**config.mk**
```make
export PLATFORM = asap7
export DESIGN_NAME = matrix_result_streamer
export DESIGN_NICKNAME = d
export VERILOG_FILES = /design/src/rtl/matrix_result_streamer.sv
export SDC_FILE = /design/constraint.sdc
export NUM_CORES = 1
export LEC_CHECK = 0
export BUFFER_PORTS_ARGS = -buffer_cell BUFx3_ASAP7_75t_R
export CELL_PAD_IN_SITES_DETAIL_PLACEMENT = 1
export CELL_PAD_IN_SITES_GLOBAL_PLACEMENT = 2
export CORE_ASPECT_RATIO = 1.75
export CORE_MARGIN = 0.75
export CORE_UTILIZATION = 39
export CORNER = TC
export DETAILED_ROUTE_END_ITERATION = 8
export HOLD_SLACK_MARGIN = 10.0
export PLACE_DENSITY_LB_ADDON = 0.1
export SETUP_SLACK_MARGIN = 50.0
export SYNTH_ARGS = -nofsm -noshare
export SYNTH_HDL_FRONTEND = slang
export SYNTH_SLANG_ARGS = --single-unit
export TNS_END_PERCENT = 1
```
**constraint.sdc**
```tcl
# times in ps, capacitances in fF
create_clock -name clk -period 570 [get_ports clk]
set_input_delay 114 -clock clk [delete_from_list [all_inputs] [get_ports clk]]
set_output_delay 114 -clock clk [all_outputs]
set_load 2 [all_outputs]
```
**src/rtl/matrix_result_streamer.sv**
```systemverilog
// Captures the 5x5 multiplier result matrix on start and streams its elements
// row-major over a valid/ready handshake, tagging each with its row/column.
module matrix_result_streamer #(
  parameter  int DIM    = 5,
  parameter  int ELEM_W = 8,
  localparam int FLAT_W = DIM * DIM * ELEM_W,
  localparam int IDX_W  = $clog2(DIM),
  localparam int CNT_W  = $clog2(DIM * DIM)
) (
  input  logic                     clk,
  input  logic                     rst_n,
  input  logic                     start,
  input  logic [FLAT_W-1:0]        c_flat,
  input  logic                     overflow_in,
  input  logic                     out_ready,
  output logic                     out_valid,
  output logic signed [ELEM_W-1:0] out_data,
  output logic [IDX_W-1:0]         out_row,
  output logic [IDX_W-1:0]         out_col,
  output logic                     out_last,
  output logic                     busy,
  output logic                     done,
  output logic                     ovf_latched
);

  localparam logic [CNT_W-1:0] LAST_K  = CNT_W'(DIM * DIM - 1);
  localparam logic [IDX_W-1:0] COL_MAX = IDX_W'(DIM - 1);

  typedef enum logic [1:0] {
    S_IDLE   = 2'd0,
    S_STREAM = 2'd1,
    S_DONE   = 2'd2
  } state_t;

  state_t             state;
  logic [CNT_W-1:0]   cnt;
  logic [IDX_W-1:0]   row;
  logic [IDX_W-1:0]   col;
  logic [FLAT_W-1:0]  cap;
  logic               ovf_q;

  function automatic logic signed [ELEM_W-1:0] elem_at(
    input logic [FLAT_W-1:0] m,
    input logic [CNT_W-1:0]  k
  );
    return $signed(m[int'(k) * ELEM_W +: ELEM_W]);
  endfunction

  // Row/column are tracked as separate counters so no divider is needed.
  always_ff @(posedge clk) begin
    if (!rst_n) begin
      state <= S_IDLE;
      cnt   <= '0;
      row   <= '0;
      col   <= '0;
      cap   <= '0;
      ovf_q <= 1'b0;
    end else begin
      unique case (state)
        S_IDLE: begin
          if (start) begin
            cap   <= c_flat;
            ovf_q <= overflow_in;
            cnt   <= '0;
            row   <= '0;
            col   <= '0;
            state <= S_STREAM;
          end
        end
        S_STREAM: begin
          if (out_ready) begin
            if (cnt == LAST_K) begin
              state <= S_DONE;
            end else begin
              cnt <= cnt + 1'b1;
              if (col == COL_MAX) begin
                col <= '0;
                row <= row + 1'b1;
              end else begin
                col <= col + 1'b1;
              end
            end
          end
        end
        S_DONE:  state <= S_IDLE;
        default: state <= S_IDLE;
      endcase
    end
  end

  // Element fields are forced to zero outside STREAM so idle outputs are clean.
  assign out_valid   = (state == S_STREAM);
  assign out_data    = out_valid ? elem_at(cap, cnt) : '0;
  assign out_row     = out_valid ? row : '0;
  assign out_col     = out_valid ? col : '0;
  assign out_last    = out_valid && (cnt == LAST_K);
  assign busy        = (state != S_IDLE);
  assign done        = (state == S_DONE);
  assign ovf_latched = ovf_q;

endmodule

```
**asap7_excerpts/config.mk**
```make
# Excerpt of asap7/config.mk
# The design's config.mk overrides what is set with ?=.
export DONT_USE_CELLS          = *x1p*_ASAP7* *xp*_ASAP7*
export DONT_USE_CELLS          += SDF* ICG*
export PLACE_DENSITY ?= 0.60
export MIN_ROUTING_LAYER       ?= M2
export MIN_CLK_ROUTING_LAYER   ?= M4
export MAX_ROUTING_LAYER       ?= M7
```
**asap7_excerpts/tech.lef**
```lef
# Excerpt of asap7/lef/asap7_tech_1x_201209.lef
LAYER M2
  TYPE ROUTING ;
  DIRECTION HORIZONTAL ;
  WIDTH 0.018 ;
  PITCH 0.045 0.036 ;
END M2
LAYER M3
  TYPE ROUTING ;
  DIRECTION VERTICAL ;
  PITCH 0.036 ;
  WIDTH 0.018 ;
END M3
LAYER M4
  TYPE ROUTING ;
  DIRECTION HORIZONTAL ;
  PITCH 0.048 ;
  WIDTH 0.024 ;
END M4
LAYER M5
  TYPE ROUTING ;
  DIRECTION VERTICAL ;
  PITCH 0.048 ;
  WIDTH 0.024 ;
END M5
LAYER M6
  TYPE ROUTING ;
  DIRECTION HORIZONTAL ;
  PITCH 0.064 ;
  WIDTH 0.032 ;
END M6
LAYER M7
  TYPE ROUTING ;
  DIRECTION VERTICAL ;
  PITCH 0.064 ;
  WIDTH 0.032 ;
  TYPE ROUTING ;
  DIRECTION VERTICAL ;
END M7
# Excerpt of asap7/lef/asap7sc7p5t_28_R_1x_220121a.lef
SITE asap7sc7p5t
  CLASS CORE ;
  SIZE 0.054 BY 0.270 ;
END asap7sc7p5t
```
**asap7_excerpts/setRC.tcl**
```tcl
# Excerpt of asap7/setRC.tcl
# kohm/um and fF/um, for estimates until the routed wires are extracted.
set_layer_rc -layer M2 -resistance 4.62311E-02 -capacitance 1.84542E-01
set_layer_rc -layer M3 -resistance 3.63251E-02 -capacitance 1.53955E-01
set_layer_rc -layer M4 -resistance 2.03083E-02 -capacitance 1.89434E-01
set_layer_rc -layer M5 -resistance 1.93005E-02 -capacitance 1.71593E-01
set_layer_rc -layer M6 -resistance 1.18619E-02 -capacitance 1.76146E-01
set_layer_rc -layer M7 -resistance 1.25311E-02 -capacitance 1.47030E-01
set_wire_rc -signal -resistance 3.23151E-02 -capacitance 1.73323E-01
set_wire_rc -clock -resistance 5.13971E-02 -capacitance 1.44549E-01
```
**asap7_excerpts/cells.lib**
```liberty
/* An excerpt, not the whole library; the values are those that the flow read. Cells: for some kinds
   of gate, the type with the most instances after synthesis (run 1). Some cells of the worst setup
   path after synthesis (run 1) are included. Delay tables are given for some arcs of that path, cut
   to the rows and columns near its slews and loads. Where several tables fit an arc's edges, the
   slowest sets its delay; tables that set no delay on this path are left out. Units and nominal
   conditions, the same in each file, are given once. Everything else is left out. */
/* asap7/lib/NLDM/asap7sc7p5t_AO_RVT_TT_nldm_211120.lib.gz */
library (asap7sc7p5t_AO_RVT_TT_nldm_211120) {
  delay_model : table_lookup;
  capacitive_load_unit (1,ff);
  leakage_power_unit : "1pW";
  time_unit : "1ps";
  voltage_unit : "1V";
  nom_temperature : 25;
  nom_voltage : 0.7;
  operating_conditions (PVT_0P7V_25C) {
    process : 1;
    temperature : 25;
    voltage : 0.7;
  }
  lu_table_template (delay_template_7x7_x1) {
    variable_1 : input_net_transition;
    variable_2 : total_output_net_capacitance;
  }
  cell (AO21x1_ASAP7_75t_R) {
    area : 0.08748;
    pin (Y) {
      direction : output;
      function : "(A1 * A2) + (B)";
      timing () {
        related_pin : "B";
        timing_sense : positive_unate;
        timing_type : combinational;
        when : "(!A1 * A2)";
        cell_fall (delay_template_7x7_x1) {
          index_1 ("5, 10");
          index_2 ("0.72, 1.44");
          values ( \
            "20.81, 23.8612", \
            "22.0584, 25.1099" \
          );
        }
      }
    }
    pin (A1) {
      direction : input;
      capacitance : 0.556025;
    }
    pin (A2) {
      direction : input;
      capacitance : 0.57002;
    }
    pin (B) {
      direction : input;
      capacitance : 0.570737;
    }
  }
}
/* asap7/lib/NLDM/asap7sc7p5t_INVBUF_RVT_TT_nldm_220122.lib.gz */
library (asap7sc7p5t_INVBUF_RVT_TT_nldm_211120) {
  lu_table_template (delay_template_7x7_x1) {
    variable_1 : input_net_transition;
    variable_2 : total_output_net_capacitance;
  }
  cell (BUFx2_ASAP7_75t_R) {
    area : 0.0729;
    leakage_power () {
      value : 136.426;
    }
    pin (Y) {
      direction : output;
      function : "A";
    }
    pin (A) {
      direction : input;
      capacitance : 0.534279;
    }
  }
  cell (BUFx3_ASAP7_75t_R) {
    area : 0.08748;
    pin (Y) {
      direction : output;
      function : "A";
      timing () {
        related_pin : "A";
        timing_sense : positive_unate;
        timing_type : combinational;
        cell_rise (delay_template_7x7_x1) {
          index_1 ("10, 20, 40");
          index_2 ("1.44, 2.88, 5.76, 11.52");
          values ( \
            "17.108, 19.5031, 23.7218, 31.6066", \
            "20.3993, 22.7706, 26.961, 34.7612", \
            "25.6271, 28.069, 32.3295, 40.228" \
          );
        }
      }
    }
    pin (A) {
      direction : input;
      capacitance : 0.62959;
    }
  }
}
/* asap7/lib/NLDM/asap7sc7p5t_OA_RVT_TT_nldm_211120.lib.gz */
library (asap7sc7p5t_OA_RVT_TT_nldm_211120) {
  lu_table_template (delay_template_7x7_x1) {
    variable_1 : input_net_transition;
    variable_2 : total_output_net_capacitance;
  }
  cell (OA211x2_ASAP7_75t_R) {
    area : 0.11664;
    leakage_power () {
      value : 158.446;
    }
    pin (Y) {
      direction : output;
      function : "(A1 * B * C) + (A2 * B * C)";
      timing () {
        related_pin : "B";
        timing_sense : positive_unate;
        timing_type : combinational;
        when : "(A1 * A2 * C)";
        cell_fall (delay_template_7x7_x1) {
          index_1 ("10, 20");
          index_2 ("1.44, 2.88, 5.76");
          values ( \
            "36.8354, 40.8781, 47.2683", \
            "40.1358, 44.159, 50.5925" \
          );
        }
      }
    }
    pin (A1) {
      direction : input;
      capacitance : 0.488092;
    }
    pin (A2) {
      direction : input;
      capacitance : 0.516908;
    }
    pin (B) {
      direction : input;
      capacitance : 0.393812;
    }
    pin (C) {
      direction : input;
      capacitance : 0.404454;
    }
  }
  cell (OA21x2_ASAP7_75t_R) {
    area : 0.10206;
    pin (Y) {
      direction : output;
      function : "(A1 * B) + (A2 * B)";
      timing () {
        related_pin : "A2";
        timing_sense : positive_unate;
        timing_type : combinational;
        cell_fall (delay_template_7x7_x1) {
          index_1 ("10, 20");
          index_2 ("1.44, 2.88, 5.76");
          values ( \
            "25.1128, 28.5773, 34.3032", \
            "28.2634, 31.7266, 37.4671" \
          );
        }
      }
    }
    pin (A1) {
      direction : input;
      capacitance : 0.554684;
    }
    pin (A2) {
      direction : input;
      capacitance : 0.584891;
    }
    pin (B) {
      direction : input;
      capacitance : 0.572654;
    }
  }
  cell (OA221x2_ASAP7_75t_R) {
    area : 0.23328;
    pin (Y) {
      direction : output;
      function : "(A1 * B1 * C) + (A1 * B2 * C) + (A2 * B1 * C) + (A2 * B2 * C)";
      timing () {
        related_pin : "A1";
        timing_sense : positive_unate;
        timing_type : combinational;
        when : "(!A2 * B1 * B2 * C)";
        cell_fall (delay_template_7x7_x1) {
          index_1 ("5, 10, 20, 40");
          index_2 ("1.44, 2.88");
          values ( \
            "35.9934, 39.9001", \
            "37.2305, 41.1418", \
            "39.7521, 43.65", \
            "44.8731, 48.7576" \
          );
        }
      }
    }
    pin (A1) {
      direction : input;
      capacitance : 0.866054;
    }
    pin (A2) {
      direction : input;
      capacitance : 0.928107;
    }
    pin (B1) {
      direction : input;
      capacitance : 0.847594;
    }
    pin (B2) {
      direction : input;
      capacitance : 0.912555;
    }
    pin (C) {
      direction : input;
      capacitance : 0.898124;
    }
  }
}
/* asap7/lib/NLDM/asap7sc7p5t_SEQ_RVT_TT_nldm_220123.lib */
library (asap7sc7p5t_SEQ_RVT_TT_nldm_220123) {
  lu_table_template (delay_template_7x7) {
    variable_1 : input_net_transition;
    variable_2 : total_output_net_capacitance;
  }
  cell (DFFHQNx1_ASAP7_75t_R) {
    area : 0.2916;
    leakage_power () {
      value : 229.737;
    }
    pin (QN) {
      direction : output;
      function : "IQN";
      timing () {
        related_pin : "CLK";
        timing_sense : non_unate;
        timing_type : rising_edge;
        cell_rise (delay_template_7x7) {
          index_1 ("5, 10");
          index_2 ("0.72, 1.44, 2.88");
          values ( \
            "46.8856, 51.7585, 59.6949", \
            "48.6113, 53.4897, 61.4278" \
          );
        }
      }
    }
    pin (CLK) {
      direction : input;
      capacitance : 0.474736;
    }
    pin (D) {
      direction : input;
      capacitance : 0.558822;
    }
    ff (IQN,IQNN) {
      clocked_on : "CLK";
      next_state : "!D";
    }
  }
}
/* asap7/lib/NLDM/asap7sc7p5t_SIMPLE_RVT_TT_nldm_211120.lib.gz */
library (asap7sc7p5t_SIMPLE_RVT_TT_nldm_211120) {
  lu_table_template (delay_template_7x7_x1) {
    variable_1 : input_net_transition;
    variable_2 : total_output_net_capacitance;
  }
  cell (NAND2x1_ASAP7_75t_R) {
    area : 0.08748;
    leakage_power () {
      value : 91.2355;
    }
    pin (Y) {
      direction : output;
      function : "(!A) + (!B)";
      timing () {
        related_pin : "A";
        timing_sense : negative_unate;
        timing_type : combinational;
        cell_fall (delay_template_7x7_x1) {
          index_1 ("20, 40");
          index_2 ("0.72, 1.44");
          values ( \
            "10.6367, 13.1409", \
            "13.2224, 16.3091" \
          );
        }
      }
    }
    pin (A) {
      direction : input;
      capacitance : 0.990183;
    }
    pin (B) {
      direction : input;
      capacitance : 0.990331;
    }
  }
}
```
# --- Word level (Yosys, flattened, before mapping) ---
# Index checks and enable logic that the tools add are counted.
# W data, S select, Z words.
classes:
  n_shift: 1
  muxes: 20
  eq_ne: 9
  n_reduce_logical: 8
  add_sub_neg: 3
op_table:
  columns: ["op", "n"]
  rows:
  - ["$shiftx A200 B9 Y8", 1]
  - ["$mux W3", 9]
  - ["$mux W5", 3]
  - ["$pmux W3 S2", 2]
  - ["$pmux W5 S2", 1]
  - ["$mux W8", 1]
  - ["$add A3 B1 Y3 const B", 2]
  - ["$mux W2", 3]
  - ["$ne A2 B2 Y1 const B", 3]
  - ["$add A5 B1 Y5 const B", 1]
  - ["$eq A5 B5 Y1 const B", 1]
  - ["$reduce_and A5 Y1", 1]
  - ["$ne A2 B1 Y1 const B", 2]
  - ["$pmux W2 S2", 1]
  - ["$reduce_and A4 Y1", 1]
  - ["$reduce_bool A2 Y1", 2]
  - ["$eq A3 B3 Y1 const B", 1]
  - ["$reduce_and A3 Y1", 1]
  - ["$eq A2 B1 Y1 const B", 1]
  - ["$eq A2 B2 Y1 const B", 1]
  - ["$logic_not A2 Y1", 1]
  - ["$reduce_and A2 Y1", 1]
  - ["$logic_and A1 B1 Y1", 1]
totals:
  word_cells: 47
  ff_bits: 214
  output_inout_bits: 19

# --- Longest topological paths before layout ---
# Gate-level depths: netlist (run 1).
depth:
  depth_word: 5
  mapped_depth: 8
  depth_no_buf: 6

# --- Worst setup path after synthesis (run 1) ---
# OpenSTA, ideal clock, no wires.
synth_timing:
  path_kind: "register to output"
  startpoint: "reg cnt[0]"
  endpoint: "out out_data[3]"
  required_ps: 456.0
  slack_ps: 194.8
  path_stages_with_launch: 9
  arrival_time_ps: 261.2
  path_cell_list: "DFFHQNx1 > BUFx3 > BUFx3 > BUFx3 > NAND2x1 > OA211x2 > OA21x2 > AO21x1 > OA221x2"
synth_via:
  elab_chain_len: 2
synth_lines:
  columns: ["element", "line", "rtl"]
  rows:
  - ["start, declared", "36", "logic [CNT_W-1:0] cnt;"]
  - ["start signal, assigned", "75", "cnt <= cnt + 1'b1;"]
  - ["$shiftx A200 B9 Y8", "46", "return $signed(m[int'(k) * ELEM_W +: ELEM_W]);"]
  - ["$mux W8", "93", "assign out_data = out_valid ? elem_at(cap, cnt) : '0;"]
  - ["end, declared", "17", "output logic signed [ELEM_W-1:0] out_data,"]
# Every way passes these cells.

# --- Worst setup path after layout (run 1) ---
# Same ends and word-level chain as after synthesis.

# --- The excerpt's cells in the synthesized netlist (run 1) ---
synth_cells_by_type:
  columns: ["lib_cell", "n", "total_area_um2"]
  rows:
  - ["OA211x2", 262, 30.560]
  - ["NAND2x1", 261, 22.832]
  - ["DFFHQNx1", 214, 62.402]
  - ["BUFx2", 99, 7.217]
  - ["AO21x1", 61, 5.336]
  - ["OA21x2", 15, 1.531]
  - ["BUFx3", 9, 0.787]
  - ["OA221x2", 3, 0.700]
  - ["other types (26)", 232, 20.558]
  - ["total", 1156, 151.924]

# --- Cell delays on the worst setup path before layout (run 1) ---
# OpenSTA, ideal clock, no wires.
synth_launch:
  path_kind: "register to output"
  launch_clk_at_ps: 0.0
synth_path_arcs:
  columns: ["lib_cell", "pins", "edge_in_out", "input_slew_ps", "fanout", "load_cap_fF", "arc_delay_ps", "t_out_ps"]
  rows:
  - ["DFFHQNx1", "CLK -> QN", "rise -> rise", 0.0, 1, 0.63, 44.5, 44.5]
  - ["BUFx3", "A -> Y", "rise -> rise", 17.0, 8, 4.47, 24.1, 68.7]
  - ["BUFx3", "A -> Y", "rise -> rise", 17.4, 10, 6.90, 27.7, 96.4]
  - ["BUFx3", "A -> Y", "rise -> rise", 24.3, 10, 9.90, 33.8, 130.1]
  - ["NAND2x1", "A -> Y", "rise -> fall", 33.1, 1, 0.39, 11.0, 141.1]
  - ["OA211x2", "B -> Y", "fall -> fall", 11.1, 1, 0.58, 34.8, 175.9]
  - ["OA21x2", "A2 -> Y", "fall -> fall", 12.7, 1, 0.57, 23.9, 199.8]
  - ["AO21x1", "B -> Y", "fall -> fall", 8.5, 1, 0.86, 22.3, 222.0]
  - ["OA221x2", "A1 -> Y", "fall -> fall", 11.9, 1, 2.00, 39.2, 261.2]
synth_capture:
  arrival_time_ps: 261.2
  required_ps: 456.0
  slack_ps: 194.8

==> out/summary.txt, run 1 <==
Clk buf depth: 3
Nets: 1513
Setup tns final: 0 ps
Worst-path clk slew: 17 ps
Async set-reset flop share out of synthesis: 0%
Clock network fraction of total power: 30.4%
DRC: 0
# clock sinks: 214
Most numerous cell in the Yosys netlist: OA211x2
M2 Wirelength: 1.61 mm
Die Y: 27.6 um
WL M3: 2.01 mm
Sw power: 0.290 mW
Hold buffers post-CTS: 0
Placed cell count: 1482
DR WL M4: 262 um
Initial drt markers: 290
Sequential fraction of design power: 48.0%
Final ANT Viol Nets: 0
HP Class: input pin to register
Worst-Margin Slew: 166 ps
Slew Viols, Final: 0
Number of global-route vias before repair: 10700
CTS tree: done
Syn avg cell area: 0.131 um2
Max_cap viols: 0
Routed via count: 11000
Crit end category: primary output
Post-Layout Cell Count: 1504
Maximum vdd drop: 2.72 mV
Reg area: 62.4 um2
WP data arrival: 396 ps
Slowest cell delay on critical path: 81 ps
Worst Hold Margin: 49.7 ps
Initial Util: 39.3%
Final Setup Violations: 0
Sequential element share of the synthesized area: 41.1%
Pwr Density: 6090 mW/mm2
Crit path buf inv count: 2
Internal Pwr Total: 0.791 mW
Syn-to-layout area delta: 16.8%
Worst setup path class: register to primary output
Clock latency at the later pin of the worst-skew pair: 82 ps
DR vias/cell: 7.32
Top FF cell, synth: DFFHQNx1
R2R setup slack: 147 ps
Layout Utilization: 46.0%
Final worst-path cycle share: 89.4%
Drt pass-1 iters: 3
Mean routed wirelength per cell: 2.65 um
Cell taking the most area after synthesis: DFFHQNx1
Die X-Extent: 16.4 um
Yosys top cell area share: 41.1%
Run status: finished, final reports clean
Final Routed Wirelength: 3.99 mm
Mapped Nets: 1361
Switching Fraction: 26.8%
Final min period: 510 ps
Diode count: 0
Crit path cell chain: BUFx16f -> NAND2x1 -> OA211x2 -> OR3x1 -> AO21x1 -> OA221x2 -> BUFx3
Top post-synthesis cells by area: DFFHQNx1 (41%), OA211x2 (20%), NAND2x1 (15%)
Pin count of the biggest net entering global routing: 106
Remaining global-route overflow: 0
Post-synth cell types: 34
Final Hold Viols: 0
Fin Clk Skew: 7.56 ps
Multi-input logic area: 78.0 um2
Critical Path RT: 456 ps
CTS H-tree depth: 1
YS warnings: 1
Layout cell share with drive strength beyond 1: 46.6%
Comb power frac: 21.6%
Crit path max fanout: 52
First-pass GRT wire length: 5.90 mm
Commonest cells post-synth: OA211x2 (262), NAND2x1 (261), DFFHQNx1 (214)
Fillers: 2466
IO Pins: 224
CP top delay family: compound AO/OA/AOI/OAI gates
Static leakage: 156 nW
Yosys reg bits: 214
Port-buffer cells: 223
Relative slew slack: 48.2%
Clock Root Buffer: BUFx8
Post-Synthesis Cell Area: 152 um2
Final Wtd Congestion: 0.577
Core area: 386 um2
Highest Clock Rate: 1.96 GHz
RSZ-0062 raised after global routing: true
Total global-route track usage: 10.3%
Rows: 96
Startpoint types: register
Clock buffer count from CTS: 13
Mapped Cells: 1156
Die area: 453 um2
DP HPWL: 2.84 mm
Critical-path top delay cell: DFFHQNx3
## sequential cells by signal, summed over array words and instances (netlist names)
signal	flops
cap	200
cnt	5
col	3
row	3
state	2
ovf_latched	1
## power groups by stage
stage,Combinational [mW],Clock (mW),Sequential [mW]
6_report,0.234,0.329,0.518
5_1_grt,0.246,0.346,0.519
4_1_cts,0.229,0.335,0.519
3_5_place_dp,0.227,0,0.532
3_3_place_gp,0.227,0,0.533
2_1_floorplan,0.177,0,0.527
## worst register-to-register path, stage by stage, from the launching register on
cell and delay [ps]:
DFFHQNx1 98, INVx1 51, OR3x1 95, BUFx10 73, NAND2x1 59, OA211x2 30
## logic make-up after synthesis
group	Yosys count	synth area share [%]
AOI/OAI and AO/OA	385	29.8
and+or+nand+nor	364	21.1
DFF	214	41.1
buffers and inverters	191	7.84
xor gates and xnor gates	2	0.211
## what timing repair did
item	CTS	global route
setup endpoints to repair	8	8
resized for setup	6	17
setup buffers	0	1
pin swaps	0	3
gates cloned	0	2
## worst paths after layout
| check | from | end | cells past startpoint |
|---|---|---|---|
| worst min register to register | row[0] | row[0] | 2 |
| worst min-delay path | out_ready | state[1] | 2 |
| worst max register to register | state[1] | cap[18] | 5 |
| worst max-delay path | cnt[0] | out_data[3] | 7 |
## routing by layer
layer  GRT usage [%]  vias to the layer above  part of all wire [%]
M6                 0                        0                     0
M3              21.8                      485                    50
M2              24.1                     6085                    40
M7                 0                        -                     0
M4              2.17                       99                   6.6
M5              2.15                        0                   2.7
M1                 -                     4341                     -
## cells in the final DEF, fill, tap and decap left out, types with 3 or more instances in the layout
cell type	Yosys	layout
OA211x2	262	262
NAND2x1	261	261
BUFx3	9	234
DFFHQNx1	214	212
INVx1	79	75
AO21x1	61	61
AND2x2	43	37
AND3x1	22	22
OR3x1	19	19
OA21x2	15	15
OAI21x1	12	12
AOI221x1	12	12
BUFx16f	0	12
OR2x2	8	8
AND2x4	0	6
BUFx6f	2	6
INVx2	1	5
AO221x1	4	4
AND4x1	4	4
NOR2x1	3	3
AOI22x1	3	3
OA221x2	3	3
AO211x2	3	3
BUFx8	0	3
BUFx10	0	3
## stage by stage
step                      instance area, um2  total power [mW]  worst slack, ps
final                                    178              1.08             60.4
after global routing                     178              1.11             48.9
after CTS                                176              1.08             49.3
after detailed placement                 171             0.760              125
after global placement                   171             0.759              123
after floorplan                          152             0.704              195
## final cells by class
| cell class | instances | area share, % |
|---|---|---|
| clock buffers | 18 | 2.61 |
| clock inverters | 1 | 0.0821 |
| inverters | 81 | 2.07 |
| multi-input cells | 751 | 43.9 |
| flip-flops and latches | 214 | 35.2 |
| well taps | 192 | 3.15 |
| repair buffers | 247 | 13.0 |
(Power assumes the default switching activity.)
==> inputs of run 2 (changes only) <==
==> constraint.sdc (replaced) <==
# times in ps, capacitances in fF
create_clock -name clk -period 570 [get_ports clk]
set_input_delay 114 -clock clk [delete_from_list [all_inputs] [get_ports clk]]
set_output_delay 114 -clock clk [all_outputs]
set_load 10 [all_outputs]
==> run 2 against run 1 <==
Against the previous run: design area about the same; via count rose by 0.41%; largest power group unchanged; critical path type unchanged; cell count increased by 0.27%.
==> out/summary.txt, run 2 (same netlist as run 1, synthesis figures left out) <==
DR vias/cell: 7.33 (was 7.32)
Maximum vdd drop: 4.31 mV (was 2.72 mV)
Clock buffer count from CTS: 13 (unchanged)
Crit path max fanout: 23 (was 52)
Clk buf depth: 3 (unchanged)
Max_cap viols: 0 (unchanged)
Rows: 96 (unchanged)
Crit path buf inv count: 3 (was 2)
Static leakage: 157 nW (was 156 nW)
HP Class: input pin to register (unchanged)
Crit end category: primary output (unchanged)
CTS H-tree depth: 1 (unchanged)
DRC: 0 (unchanged)
Number of global-route vias before repair: 10600 (was 10700)
RSZ-0062 raised after global routing: true (unchanged)
Place WS: 96.5 ps (was 125 ps)
Final ANT Viol Nets: 0 (unchanged)
Layout Utilization: 46.0% (about the same)
IO Pins: 224 (unchanged)
Die area: 453 um2 (unchanged)
Slowest cell delay on critical path: 74 ps (was 81 ps)
Initial Util: 39.3% (unchanged)
Final worst-path cycle share: 89.5% (was 89.4%)
Total global-route track usage: 10.4% (was 10.3%)
DP HPWL: 2.83 mm (was 2.84 mm)
Final Setup Violations: 0 (unchanged)
Comb power frac: 22.0% (was 21.6%)
Final Wtd Congestion: 0.570 (was 0.577)
Critical Path RT: 456 ps (about the same)
Critical-path top delay cell: DFFHQNx3 (unchanged)
R2r startpoint: state[1] (unchanged)
Fin Clk Skew: 6.92 ps (was 7.56 ps)
Slew Viols, Final: 0 (unchanged)
Final min period: 510 ps (about the same)
Sw power: 0.292 mW (was 0.290 mW)
M2 Wirelength: 1.63 mm (was 1.61 mm)
Relative slew slack: 25.5% (was 48.2%)
Final Hold Viols: 0 (unchanged)
Most frequent cells in the layout: OA211x2 (262), NAND2x1 (261), BUFx3 (236) (was OA211x2 (262), NAND2x1 (261), BUFx3 (234))
Core area: 386 um2 (unchanged)
Crit path launch: cnt[0] (unchanged)
CTS tree: done (unchanged)
Diode count: 0 (unchanged)
Largest register FFs: 200 (unchanged)
Final Routed Wirelength: 3.96 mm (was 3.99 mm)
# clock sinks: 214 (unchanged)
Commonest non-fill, non-tap cell in the layout: OA211x2 (unchanged)
Startpoint types: register (unchanged)
First-pass GRT wire length: 5.93 mm (was 5.90 mm)
Routed via count: 11100 (was 11000)
Largest registers: cap: 200 flops, cnt: 5 flops (unchanged)
Final WS setup: 59.9 ps (was 60.4 ps)
Initial drt markers: 268 (was 290)
Die Y: 27.6 um (unchanged)
Hold buffers post-CTS: 0 (unchanged)
Pin count of the biggest net entering global routing: 134 (was 106)
Internal Pwr Total: 0.791 mW (about the same)
Mean routed wirelength per cell: 2.63 um (was 2.65 um)
Pwr Density: 6100 mW/mm2 (was 6090 mW/mm2)
Hold Startpoint: out_ready (unchanged)
Highest Clock Rate: 1.96 GHz (about the same)
Die X-Extent: 16.4 um (unchanged)
Worst-path clk slew: 18 ps (was 17 ps)
CP top delay family: buffers and inverters (was compound AO/OA/AOI/OAI gates)
Worst setup path class: register to primary output (unchanged)
Syn-to-layout area delta: 16.9% (was 16.8%)
DR WL M4: 253 um (was 262 um)
Sequential fraction of design power: 47.8% (was 48.0%)
Clock network fraction of total power: 30.2% (was 30.4%)
Port-buffer cells: 223 (unchanged)
Remaining global-route overflow: 0 (unchanged)
Worst Hold Margin: 49.0 ps (was 49.7 ps)
WL M3: 1.97 mm (was 2.01 mm)
Run status: finished, final reports clean (unchanged)
Nets: 1515 (was 1513)
Crit path cell chain: BUFx12f -> BUFx3 -> NAND2x1 -> OA211x2 -> OR3x1 -> AO21x1 -> OA211x2 -> BUFx3 (was BUFx16f -> NAND2x1 -> OA211x2 -> OR3x1 -> AO21x1 -> OA221x2 -> BUFx3)
Worst-Margin Slew: 238 ps (was 166 ps)
Switching Fraction: 26.9% (was 26.8%)
Drt pass-1 iters: 4 (was 3)
Largest Register: cap (unchanged)
WP data arrival: 396 ps (about the same)
Clock Root Buffer: BUFx8 (unchanged)
Clock latency at the later pin of the worst-skew pair: 80 ps (was 82 ps)
Layout cell share with drive strength beyond 1: 46.9% (was 46.6%)
Setup tns final: 0 ps (unchanged)
[run 2: cell count changes in the layout (fill, tap and decap cells not counted), moves of 2 or more]
cell     previous run  this run
AND2x2             37        41
BUFx4f              2         5
BUFx16f            12        10
BUFx3             234       236
AND2x4              6         2
BUFx12f             0         2
[run 2: path summary, 6_finish.rpt]
check / end / cells after the start / slack [ps]
worst max-delay path: out_data[6] / 8 / 60
worst min-delay path: state[1] / 2 / 49
worst max register to register: cap[136] / 6 / 131
worst min register to register: row[0] / 2 / 77
[run 2: final cells by class]
class	count	area, um2
Fill cell	2462	209
Multi-Input combinational cell	751	77.7
Sequential cell	214	62.4
Timing Repair Buffer	249	23.3
Tap cell	192	5.60
Clock buffer	20	4.72
Inverter	81	3.67
Clock inverter	1	0.102
[run 2: worst reg2reg max path: cells and delay by family (launching register included)]
family | cells | stage delay (ps)
buf+inv | 3 | 214
flops | 1 | 98
simple gates | 2 | 85
compound gates | 1 | 28
[run 2: layer usage]
metal  global-route usage [%]  vias to the layer above  share of wire [%]
M7                          0                        -                  0
M6                          0                        0                  0
M5                       2.24                        0                2.8
M4                       2.44                      101                6.4
M3                       21.7                      452                 50
M2                       24.1                     6155                 41
M1                          -                     4347                  -
[run 2: power by group through the flow]
stage | Combinational, mW | Sequential [mW] | Clock (mW)
3_3_place_gp | 0.233 | 0.534 | 0
2_1_floorplan | 0.183 | 0.527 | 0
6_report | 0.238 | 0.518 | 0.327
5_1_grt | 0.251 | 0.519 | 0.345
3_5_place_dp | 0.234 | 0.534 | 0
4_1_cts | 0.238 | 0.519 | 0.333
[run 2: through the flow]
| step | std cells | cell area [um2] | total power, mW |
|---|---|---|---|
| floorplan | 1156 | 152 | 0.710 |
| global placement | 1485 | 172 | 0.768 |
| detailed placement | 1485 | 172 | 0.768 |
| CTS | 1508 | 177 | 1.09 |
| global route | 1508 | 178 | 1.12 |
| finish | 1508 | 178 | 1.08 |
[run 2: repair_timing]
action	in CTS	in global routing
endpoints found under the setup margin	8	8
pin swaps	0	0
gates resized for setup	7	6
endpoints found under the hold margin	0	0
setup buffers	2	0
==> inputs of run 3 (changes only) <==
- BUFFER_PORTS_ARGS: -buffer_cell BUFx3_ASAP7_75t_R -> default
- CORE_UTILIZATION: 39 -> 44
- DONT_BUFFER_PORTS: default -> 1
- MAX_ROUTING_LAYER: default -> M5
==> run 3 against run 2 <==
Against the previous run: design area is 11% lower; worst hold slack worse by 18 ps; sequential cell count stayed put; routed wire length is 1.6% lower; fmax hardly changed; critical path type unchanged; critical endpoint is now out_data[4]; clock skew is 1.2 ps lower; register-to-register slack better by 34 ps; core utilization is 0.39 points higher; global-route usage is 3.7 points higher; first-iteration DRC count is 1.5% lower; cell count is 16% lower.
==> out/summary.txt, run 3 (same netlist as run 1, synthesis figures left out) <==
Initial Util: 44.5% (was 39.3%)
Pin count of the biggest net entering global routing: 211 (was 134)
Layout cell share with drive strength beyond 1: 35.8% (was 46.9%)
Number of global-route vias before repair: 9430 (was 10600)
Setup tns final: 0 ps (unchanged)
Crit path max fanout: 16 (was 23)
Largest register FFs: 200 (unchanged)
Multi-input logic area: 78.2 um2 (was 77.7 um2)
Hold Startpoint: out_ready (unchanged)
Commonest non-fill, non-tap cell in the layout: OA211x2 (unchanged)
RSZ-0062 raised after global routing: true (unchanged)
Startpoint types: register (unchanged)
Clock Root Buffer: BUFx8 (unchanged)
Static leakage: 134 nW (was 157 nW)
Reg area: 62.4 um2 (about the same)
Max_cap viols: 0 (unchanged)
Final Wtd Congestion: 0.616 (was 0.570)
Core area: 341 um2 (was 386 um2)
Fin Clk Skew: 5.69 ps (was 6.92 ps)
Final worst-path cycle share: 89.5% (about the same)
Most frequent cells in the layout: OA211x2 (262), NAND2x1 (260), DFFHQNx1 (213) (was OA211x2 (262), NAND2x1 (261), BUFx3 (236))
Crit path launch: cnt[0] (unchanged)
Die area: 405 um2 (was 453 um2)
Drt pass-1 iters: 6 (was 4)
DR vias/cell: 7.93 (was 7.33)
First-pass GRT wire length: 5.48 mm (was 5.93 mm)
Nets: 1290 (was 1515)
HP Class: input pin to register (unchanged)
Worst setup path class: register to primary output (unchanged)
Worst-path clk slew: 18 ps (about the same)
Critical Path RT: 456 ps (about the same)
Final min period: 510 ps (about the same)
Largest Register: cap (unchanged)
Rows: 90 (was 96)
Placed Area: 151 um2 (was 172 um2)
Worst-Margin Slew: 233 ps (was 238 ps)
Crit end category: primary output (unchanged)
# clock sinks: 214 (unchanged)
Worst Hold Margin: 31.4 ps (was 49.0 ps)
Clock buffer count from CTS: 13 (unchanged)
Run status: finished, final reports clean (unchanged)
Relative slew slack: 27.2% (was 25.5%)
Slew Viols, Final: 0 (unchanged)
Largest registers: cap: 200 flops, cnt: 5 flops (unchanged)
Final ANT Viol Nets: 0 (unchanged)
Remaining global-route overflow: 0 (unchanged)
Final Routed Wirelength: 3.90 mm (was 3.96 mm)
Diode count: 0 (unchanged)
Syn-to-layout area delta: 4.12% (was 16.9%)
Final Setup Violations: 0 (unchanged)
IO Pins: 224 (unchanged)
Port-buffer cells: 0 (was 223)
Mean routed wirelength per cell: 3.07 um (was 2.63 um)
Die X-Extent: 15.5 um (was 16.4 um)
Highest Clock Rate: 1.96 GHz (about the same)
Post-route cell area: 158 um2 (was 178 um2)
Fillers: 2104 (was 2462)
Routed via count: 10100 (was 11100)
Total global-route track usage: 14.1% (was 10.4%)
Clock latency at the later pin of the worst-skew pair: 80 ps (about the same)
Total power: 1.04 mW (was 1.08 mW)
Final Hold Viols: 0 (unchanged)
Die Y: 26.1 um (was 27.6 um)
R2r startpoint: state[1] (unchanged)
WP data arrival: 396 ps (about the same)
Pwr Density: 6590 mW/mm2 (was 6100 mW/mm2)
DRC: 0 (unchanged)
Hold buffers post-CTS: 0 (unchanged)
Layout Utilization: 46.4% (was 46.0%)
CTS H-tree depth: 1 (unchanged)
Maximum vdd drop: 2.55 mV (was 4.31 mV)
DP HPWL: 2.62 mm (was 2.83 mm)
CTS tree: done (unchanged)
Initial drt markers: 264 (was 268)
Clk buf depth: 3 (unchanged)
[run 3: critical path, stage by stage (launching register included)]
cell and delay [ps]:
DFFHQNx3 83, BUFx6f 28, BUFx8 34, NAND2x1 11, OA211x2 35, OR3x1 30
AO221x1 30, OA211x2 57
[run 3: metal layers]
| metal | wire length [um] | global-route usage [%] | vias to the layer above |
|---|---|---|---|
| M1 | - | - | 3896 |
| M2 | 1520 | 23.2 | 5614 |
| M3 | 1880 | 22.2 | 448 |
| M4 | 316 | 3.99 | 117 |
| M5 | 183 | 3.47 | 0 |
| M6 | 0 | - | 0 |
| M7 | 0 | - | - |
[run 3: power breakdown]
| group | internal, mW | switching (mW) | total, mW |
|---|---|---|---|
| clock | 0.169 | 0.156 | 0.325 |
| sequential | 0.489 | 0.0293 | 0.519 |
| combinational | 0.104 | 0.0960 | 0.200 |
| total | 0.762 | 0.281 | 1.04 |
[run 3: repair_timing]
item	4_1_cts	5_1_grt
pin swaps	0	8
cloned	0	5
setup endpoints to repair	9	8
setup buffers	0	2
resized for setup	8	19
[run 3: per-stage QoR]
step                worst slack, ps  std cells
global placement                101       1243
finish                         59.7       1270
CTS                            48.1       1263
detailed placement              101       1243
floorplan                       178       1156
global route                   46.8       1270
[run 3: cell type report]
type	instances	area share, %
inverter	81	2.34
clock inverter	2	0.0922
clock buffer	18	2.89
tap	180	3.32
timing repair buffer	24	2.44
sequential	214	39.5
multi-input combinational	751	49.4
[run 3: path summary, 6_finish.rpt]
path,end,depth (start not counted),slack [ps]
max,out_data[4],7,60
min,state[1],1,31
max reg2reg,cap[73],5,164
min reg2reg,row[0],2,78
